===== config.mk =====
export PLATFORM = asap7
export DESIGN_NAME = ex_muldiv
export DESIGN_NICKNAME = d
export VERILOG_FILES = /design/src/rtl/ex_muldiv.sv
export SDC_FILE = /design/constraint.sdc
export NUM_CORES = 2
export LEC_CHECK = 0
export BUFFER_PORTS_ARGS = -buffer_cell BUFx2_ASAP7_75t_R
export CAP_MARGIN = 15
export CORE_ASPECT_RATIO = 0.9
export CORE_MARGIN = 1.2
export CORE_UTILIZATION = 35
export CORNER = BC
export CTS_BUF_LIST = BUFx4_ASAP7_75t_R
export DETAILED_ROUTE_END_ITERATION = 8
export PLACE_DENSITY = 0.53
export RECOVER_POWER = 50
export SYNTH_ARGS = -nofsm -noshare
export SYNTH_HDL_FRONTEND = slang
export SYNTH_SLANG_ARGS = --single-unit

===== constraint.sdc =====
# times in ps, capacitances in fF
create_clock -name clk -period 960 [get_ports clk]
set_input_delay 192 -clock clk [delete_from_list [all_inputs] [get_ports clk]]
set_output_delay 192 -clock clk [all_outputs]
set_load 10 [all_outputs]

===== src/rtl/ex_muldiv.sv =====
// ex_muldiv: iterative RV64M multiply/divide unit for the EX stage.
// Radix-2 shift-add multiplier and restoring divider share one 128-bit
// {hi, lo} working register. Operands are reduced to magnitudes at start
// and the result is negated on the way out when the signs require it.
// Divide-by-zero and signed overflow bypass the iterative loop entirely.

module ex_muldiv #(
    parameter int XLEN = 64
) (
    input  logic            clk,
    input  logic            rst,
    input  logic [6:0]      opcode_i,
    input  logic [2:0]      funct3_i,
    input  logic [6:0]      funct7_i,
    input  logic [XLEN-1:0] rs1_data_i,
    input  logic [XLEN-1:0] rs2_data_i,
    input  logic [4:0]      rd_addr_i,
    input  logic            flush_i,
    output logic            stall_req_o,
    output logic            busy_o,
    output logic            result_valid_o,
    output logic [XLEN-1:0] result_o,
    output logic [4:0]      rd_addr_o
);

    localparam logic [6:0] OPC_OP    = 7'b0110011;
    localparam logic [6:0] OPC_OP32  = 7'b0111011;
    localparam logic [6:0] F7_MULDIV = 7'b0000001;

    typedef enum logic [1:0] {
        S_IDLE = 2'd0,
        S_BUSY = 2'd1,
        S_DONE = 2'd2
    } state_t;

    function automatic logic [63:0] sext32(input logic [31:0] v);
        return {{32{v[31]}}, v};
    endfunction

    state_t      state_r;
    logic [5:0]  cnt_r;
    logic [63:0] hi_r;
    logic [63:0] lo_r;
    logic [63:0] opnd_r;
    logic [2:0]  f3_r;
    logic        w_r;
    logic        neg_r;
    logic        special_r;
    logic [63:0] spec_res_r;
    logic [4:0]  rd_r;

    logic        is_w_s;
    logic        mop_s;
    logic        is_div_s;
    logic        sgn1_s;
    logic        sgn2_s;
    logic [63:0] op1_ext_s;
    logic [63:0] op2_ext_s;
    logic        s1_s;
    logic        s2_s;
    logic [63:0] mag1_s;
    logic [63:0] mag2_s;
    logic        div0_s;
    logic        ovf_s;
    logic        neg_s;
    logic [63:0] min_neg_s;
    logic [63:0] w_rs1_s;
    logic [63:0] spec_s;
    logic [63:0] load_hi_s;
    logic [63:0] load_lo_s;
    logic [63:0] load_opnd_s;

    logic [64:0] sum_s;
    logic [64:0] trial_s;
    logic [63:0] next_hi_s;
    logic [63:0] next_lo_s;
    logic        last_s;

    logic [63:0] mulh_s;
    logic [63:0] qv_s;
    logic [63:0] rv_s;
    logic [63:0] final_s;
    logic        valid_s;

    // Decode the ID/EX instruction and prepare magnitudes, signs and special cases.
    always_comb begin
        is_w_s   = (opcode_i == OPC_OP32);
        mop_s    = (funct7_i == F7_MULDIV) &&
                   ((opcode_i == OPC_OP) ||
                    (is_w_s && ((funct3_i == 3'd0) || funct3_i[2])));
        is_div_s = funct3_i[2];
        if (is_div_s) begin
            sgn1_s = ~funct3_i[0];
            sgn2_s = ~funct3_i[0];
        end else begin
            sgn1_s = (funct3_i == 3'd1) || (funct3_i == 3'd2);
            sgn2_s = (funct3_i == 3'd1);
        end
        if (is_w_s) begin
            op1_ext_s = sgn1_s ? sext32(rs1_data_i[31:0]) : {32'd0, rs1_data_i[31:0]};
            op2_ext_s = sgn2_s ? sext32(rs2_data_i[31:0]) : {32'd0, rs2_data_i[31:0]};
            min_neg_s = 64'hFFFF_FFFF_8000_0000;
            w_rs1_s   = sext32(rs1_data_i[31:0]);
        end else begin
            op1_ext_s = rs1_data_i;
            op2_ext_s = rs2_data_i;
            min_neg_s = 64'h8000_0000_0000_0000;
            w_rs1_s   = rs1_data_i;
        end
        s1_s   = sgn1_s & op1_ext_s[63];
        s2_s   = sgn2_s & op2_ext_s[63];
        mag1_s = s1_s ? (64'd0 - op1_ext_s) : op1_ext_s;
        mag2_s = s2_s ? (64'd0 - op2_ext_s) : op2_ext_s;
        div0_s = is_div_s && (op2_ext_s == 64'd0);
        ovf_s  = is_div_s && sgn1_s && (op1_ext_s == min_neg_s) &&
                 (op2_ext_s == 64'hFFFF_FFFF_FFFF_FFFF);
        if (is_div_s && funct3_i[1]) begin
            neg_s = s1_s;
        end else begin
            neg_s = s1_s ^ s2_s;
        end
        if (div0_s) begin
            spec_s = funct3_i[1] ? w_rs1_s : 64'hFFFF_FFFF_FFFF_FFFF;
        end else begin
            spec_s = funct3_i[1] ? 64'd0 : w_rs1_s;
        end
        load_hi_s = 64'd0;
        if (is_div_s) begin
            load_lo_s   = is_w_s ? {mag1_s[31:0], 32'd0} : mag1_s;
            load_opnd_s = mag2_s;
        end else begin
            load_lo_s   = mag2_s;
            load_opnd_s = mag1_s;
        end
    end

    // One radix-2 step: shift-add for multiply, restoring subtract for divide.
    always_comb begin
        sum_s   = {1'b0, hi_r} + (lo_r[0] ? {1'b0, opnd_r} : 65'd0);
        trial_s = {hi_r, lo_r[63]} - {1'b0, opnd_r};
        if (f3_r[2]) begin
            if (!trial_s[64]) begin
                next_hi_s = trial_s[63:0];
                next_lo_s = {lo_r[62:0], 1'b1};
            end else begin
                next_hi_s = {hi_r[62:0], lo_r[63]};
                next_lo_s = {lo_r[62:0], 1'b0};
            end
        end else begin
            next_hi_s = sum_s[64:1];
            next_lo_s = {sum_s[0], lo_r[63:1]};
        end
        last_s = w_r ? (cnt_r == 6'd31) : (cnt_r == 6'd63);
    end

    // Select and sign-correct the final result from the working registers.
    always_comb begin
        mulh_s = neg_r ? (~hi_r + ((lo_r == 64'd0) ? 64'd1 : 64'd0)) : hi_r;
        qv_s   = neg_r ? (64'd0 - lo_r) : lo_r;
        rv_s   = neg_r ? (64'd0 - hi_r) : hi_r;
        if (special_r) begin
            final_s = spec_res_r;
        end else begin
            case (f3_r)
                3'd0:          final_s = w_r ? sext32(lo_r[63:32]) : lo_r;
                3'd1, 3'd2,
                3'd3:          final_s = mulh_s;
                3'd4, 3'd5:    final_s = w_r ? sext32(qv_s[31:0]) : qv_s;
                3'd6, 3'd7:    final_s = w_r ? sext32(rv_s[31:0]) : rv_s;
                default:       final_s = 64'd0;
            endcase
        end
    end

    // Pipeline-facing outputs; reset and flush force them inactive.
    always_comb begin
        valid_s        = rst && (state_r == S_DONE) && !flush_i;
        result_valid_o = valid_s;
        result_o       = valid_s ? final_s : 64'd0;
        rd_addr_o      = valid_s ? rd_r : 5'd0;
        busy_o         = rst && (state_r != S_IDLE);
        if (!rst || flush_i) begin
            stall_req_o = 1'b0;
        end else if (state_r == S_IDLE) begin
            stall_req_o = mop_s;
        end else if (state_r == S_BUSY) begin
            stall_req_o = 1'b1;
        end else begin
            stall_req_o = 1'b0;
        end
    end

    // Control FSM and datapath registers.
    always_ff @(posedge clk) begin
        if (!rst) begin
            state_r    <= S_IDLE;
            cnt_r      <= 6'd0;
            hi_r       <= 64'd0;
            lo_r       <= 64'd0;
            opnd_r     <= 64'd0;
            f3_r       <= 3'd0;
            w_r        <= 1'b0;
            neg_r      <= 1'b0;
            special_r  <= 1'b0;
            spec_res_r <= 64'd0;
            rd_r       <= 5'd0;
        end else if (flush_i) begin
            state_r <= S_IDLE;
            cnt_r   <= 6'd0;
        end else begin
            case (state_r)
                S_IDLE: begin
                    if (mop_s) begin
                        hi_r       <= load_hi_s;
                        lo_r       <= load_lo_s;
                        opnd_r     <= load_opnd_s;
                        f3_r       <= funct3_i;
                        w_r        <= is_w_s;
                        neg_r      <= neg_s;
                        special_r  <= div0_s | ovf_s;
                        spec_res_r <= spec_s;
                        rd_r       <= rd_addr_i;
                        cnt_r      <= 6'd0;
                        state_r    <= (div0_s | ovf_s) ? S_DONE : S_BUSY;
                    end
                end
                S_BUSY: begin
                    hi_r  <= next_hi_s;
                    lo_r  <= next_lo_s;
                    cnt_r <= cnt_r + 6'd1;
                    if (last_s) begin
                        state_r <= S_DONE;
                    end
                end
                S_DONE: begin
                    state_r <= S_IDLE;
                end
                default: begin
                    state_r <= S_IDLE;
                end
            endcase
        end
    end

endmodule


==> run_results.csv <==
group,metric,value,unit
synthesis,combinational_family_with_the_most_area_after_synthesis,"compound AO/OA/AOI/OAI gates",
critical_path,timing_worst_setup_path_type,"reg2out",
cells_and_area,filler_free_cell_count_of_the_finished_design,5748,
power,power_leakage,490,nW
cts,cts-root-buf,"BUFx4_ASAP7_75t_R",
min_path,timing.hold.worst.class,"reg2reg",
timing,layout_worst_path_cycle_share,0.914,
route,detailroute.via_count,56400,
cts,worstSkewPairLatency,86,ps
synthesis,synthesis.area_per_instance,0.112,um^2
route,drt_first_iter_violations,1761,
timing,finalMaxSlewViolations,194,
critical_path,crit_arrival,686,ps
timing,max_slew.worst_pin.slew,656,ps
critical_path,r2r.worst_path.cells,13,
cells_and_area,finalInstanceArea,621,um^2
cts,clk_transition_reported_paths,15,ps
synthesis,yosys.cell_count.top_type,"AO21x1_ASAP7_75t_R",
cts,postCtsSetupRepairBufs,0,
floorplanning,initial_cell_density_of_the_core,0.352,
min_path,worst_hold_startpoint,"opnd_r[0]$_SDFFE_PN0P_",
place,place.detailed.hpwl,17.9,mm
synthesis,post_synth_most_frequent_cells,"625 x AO21x1_ASAP7_75t_R, 503 x BUFx2_ASAP7_75t_R, 474 x XNOR2x2_ASAP7_75t_R, 428 x OA211x2_ASAP7_75t_R, 406 x AND2x2_ASAP7_75t_R",
route,vias_per_cell,9.81,
critical_path,crit_path_from,"lo_r[0]$_SDFFE_PN0P_",
critical_path,timing.critical_path.depth,11,
outcome,status,"complete, but fails checks",
critical_path,critPathRequiredTime,768,ps
critical_path,cp_num_buf_inv,1,
critical_path,critPathMaxFanout,32,
grt,globalRoute.totalOverflow,0,
route,drt-wirelength-per-cell,4.01,um
floorplanning,die_y,42.3,um
cts,cts_tree,"done",
route,routed_wl,23.0,mm
outcome,violations,"max-capacitance violations, max-slew violations",
grt,first_global_vias,45900,
critical_path,timing.critical_path.cells,"AND5x2 > AND5x2 > AND3x1 > AND3x1 > NOR2x1 > NAND2x2 > AOI211x1 > OR4x1 > AO21x1 > OA211x2 > BUFx2",
cells_and_area,area.growth.synth_to_final,0.386,%
place,globalplace.congestion,0.640,
power,powerDensity,1670,nW/um^2
place,dp_cells,5650,
cells_and_area,antenna_cells,0,
floorplanning,fp.dieW,46.7,um
route,post-route-drc-count,0,
critical_path,timing_endpoint_of_the_critical_path,"result_o[32]",
synthesis,synth_area,619,um^2
synthesis,seq_area_frac_synth,0.130,
critical_path,family_of_cells_with_the_greatest_summed_delay_on_the_critical_path,"simple AND/OR/NAND/NOR gates",
critical_path,critical-path-slowest-cell,"DFFHQNx1_ASAP7_75t_R",
place,placedInstanceArea,612,um^2
power,ir_worst_vdd,714,uV
synthesis,synth_ff_type,"DFFHQNx1_ASAP7_75t_R",
synthesis,post_synth_xor_area_fraction,0.142,
synthesis,synth_nets,5695,
timing,worst_clock_skew,7.62,ps
floorplanning,core_rows,147,
synthesis,synth_top_area_frac,0.130,
route,routed_length_on_m4,2.66,mm
synthesis,synthSimpleGateAreaFrac,0.272,
timing,worst_slew_margin_relative_to_its_limit,-1.05,
floorplanning,floorplan.die_area,1980,um^2
timing,final-hold-violation-count,0,
synthesis,netlist_instances,5540,
route,route.layer.m2.wl,9.17,mm
grt,grt_usage,0.132,
grt,maximum_number_of_pins_on_one_net_before_global_route_repair,126,
synthesis,yosys_warnings,1,
timing,rsz_0062_raised_after_global_routing,"false",
cts,hold_buffers,0,
synthesis,complex_gate_fraction_of_the_synthesized_area,0.352,
cts,ctsLongestPathBuffers,3,
cells_and_area,drive_gt1_frac,0.452,
critical_path,worstSetupEndpointType,"primary output",
timing,holdWs,47.3,ps
flow_run,timing.max_cap.violations,2,
synthesis,synth-seq-cells,275,
floorplanning,core_area,1760,um^2
critical_path,timing.reg2reg.setup_slack,95,ps
synthesis,yosys.area_share.adder,0.0212,
cells_and_area,finish.net_count,5493,
route,antenna_violating_nets_remaining,0,
timing,max_freq,1140,MHz
synthesis,async_set_or_reset_register_ratio_after_synthesis,0,
place,io_buffer_count,224,
grt,first_pass_grt_wire_length,31.6,mm
cts,htree_levels,2,
critical_path,critPathLaunchType,"flip-flop",
route,detailedRoute.firstPassIterationCount,6,
cts,sink_count_of_the_clock_tree,275,
timing,fin_crit,878,ps
cts,cts_repair_resize_count,0,
critical_path,r2r_end,"hi_r[56]$_SDFFE_PN0P_",
timing,setup_tns,0,ps
timing,setup_violations,0,
synthesis,synthTopCellsByArea,"DFFHQNx1_ASAP7_75t_R 13%, XNOR2x2_ASAP7_75t_R 12%, AO21x1_ASAP7_75t_R 8.8%",
floorplanning,io_pins,225,
critical_path,regToRegStartpoint,"lo_r[0]$_SDFFE_PN0P_",
cts,cts_buffers,54,
synthesis,netlist.top_cell.by_area,"DFFHQNx1_ASAP7_75t_R",
critical_path,critical_path.max_stage_delay,110,ps
synthesis,yosys.cell_types.count,49,
route,wl_m3,10.6,mm
==> through the flow <==
stage,util,power (W),setup WS (ps)
3_3_place_gp,0.348,0.000651,120
5_1_grt,0.354,0.00106,67.8
6_report,0.354,0.00104,82.4
2_1_floorplan,-,0.000597,380
4_1_cts,0.354,0.00103,134
3_5_place_dp,0.348,0.000651,174
==> power by group <==
| part | switching [W] | internal [W] | total (W) | leakage, nW |
|---|---|---|---|---|
| clock | 0.000198 | 0.000197 | 0.000395 | 6.70 |
| sequential | 0.0000000851 | 0.000432 | 0.000432 | 45.6 |
| combinational | 0.000108 | 0.0000997 | 0.000209 | 438 |
| total | 0.000307 | 0.000729 | 0.00104 | 490 |
==> sequential cells by signal, summed over array words and instances, names as in the netlist <==
register / cells
opnd_r: 64
state_r: 2
f3_r: 3
cnt_r: 6
hi_r: 64
neg_r: 1
special_r: 1
lo_r: 64
rd_r: 5
w_r: 1
spec_res_r: 64
==> placed cells by master (no fill, tap or decap), types with 19 or more instances in the layout <==
cell and n:
AO21x1_ASAP7_75t_R 625, XNOR2x2_ASAP7_75t_R 474, OA211x2_ASAP7_75t_R 428, AND2x2_ASAP7_75t_R 406, NAND2x1_ASAP7_75t_R 355, OA21x2_ASAP7_75t_R 338
INVx1_ASAP7_75t_R 311, DFFHQNx1_ASAP7_75t_R 272, AND3x1_ASAP7_75t_R 238, BUFx2_ASAP7_75t_R 233, OR3x1_ASAP7_75t_R 206, NOR2x1_ASAP7_75t_R 185
OR2x2_ASAP7_75t_R 153, AOI21x1_ASAP7_75t_R 108, OR4x1_ASAP7_75t_R 98, AO221x1_ASAP7_75t_R 98, MAJx2_ASAP7_75t_R 97, OAI21x1_ASAP7_75t_R 91
AND4x1_ASAP7_75t_R 85, BUFx4_ASAP7_75t_R 77, XOR2x2_ASAP7_75t_R 68, AOI211x1_ASAP7_75t_R 62, OR5x1_ASAP7_75t_R 54, AO32x1_ASAP7_75t_R 48
AND5x1_ASAP7_75t_R 36, AO222x2_ASAP7_75t_R 24, OAI22x1_ASAP7_75t_R 24, OA22x2_ASAP7_75t_R 19
==> layer usage <==
| metal | GRT usage | part of all wire | up-vias |
|---|---|---|---|
| M3 | 0.255 | 0.46 | 4475 |
| M2 | 0.332 | 0.40 | 32000 |
| M1 | - | - | 19600 |
| M4 | 0.0342 | 0.12 | 379 |
| M7 | 0 | 0 | - |
| M6 | 0 | 0.00013 | 0 |
| M5 | 0.0201 | 0.024 | 2 |
==> area by class of cell <==
cell class / instances / area (um^2)
clock buffers: 77 / 7.86
clock inverters: 21 / 1.57
fillers: 8869 / 1140
inverters: 312 / 13.7
multi-input cells: 4437 / 487
flip-flops and latches: 275 / 80.3
well taps: 368 / 10.7
repair buffers: 258 / 19.9
==> worst reg2reg max path, stage delays in order, from the launching register on <==
cell,delay (ps)
DFFHQNx1_ASAP7_75t_R,103
BUFx2_ASAP7_75t_R,107
BUFx2_ASAP7_75t_R,323
OR5x1_ASAP7_75t_R,78
AND3x1_ASAP7_75t_R,22
OR2x2_ASAP7_75t_R,26
OR4x1_ASAP7_75t_R,29
OA222x2_ASAP7_75t_R,25
OA211x2_ASAP7_75t_R,30
OA222x2_ASAP7_75t_R,31
OA21x2_ASAP7_75t_R,23
XNOR2x2_ASAP7_75t_R,22
AND2x2_ASAP7_75t_R,15
OA211x2_ASAP7_75t_R,20
==> how the worst min path moves through the flow <==
| stage | endpoint | cells after the start |
|---|---|---|
| 2_1_floorplan | opnd_r[0]$_SDFFE_PN0P_ | 1 |
| 4_1_cts | opnd_r[0]$_SDFFE_PN0P_ | 1 |
| 6_report | opnd_r[0]$_SDFFE_PN0P_ | 1 |
| 3_3_place_gp | opnd_r[0]$_SDFFE_PN0P_ | 1 |
| 3_5_place_dp | opnd_r[0]$_SDFFE_PN0P_ | 1 |
| 5_1_grt | opnd_r[0]$_SDFFE_PN0P_ | 1 |
==> kinds of logic after synthesis <==
| family | after synthesis |
|---|---|
| buf+inv | 828 |
| xor+xnor | 548 |
| flops | 275 |
| simple gates | 1843 |
| fa+ha+maj | 99 |
| compound gates | 1947 |
(Power assumes the default switching activity.)
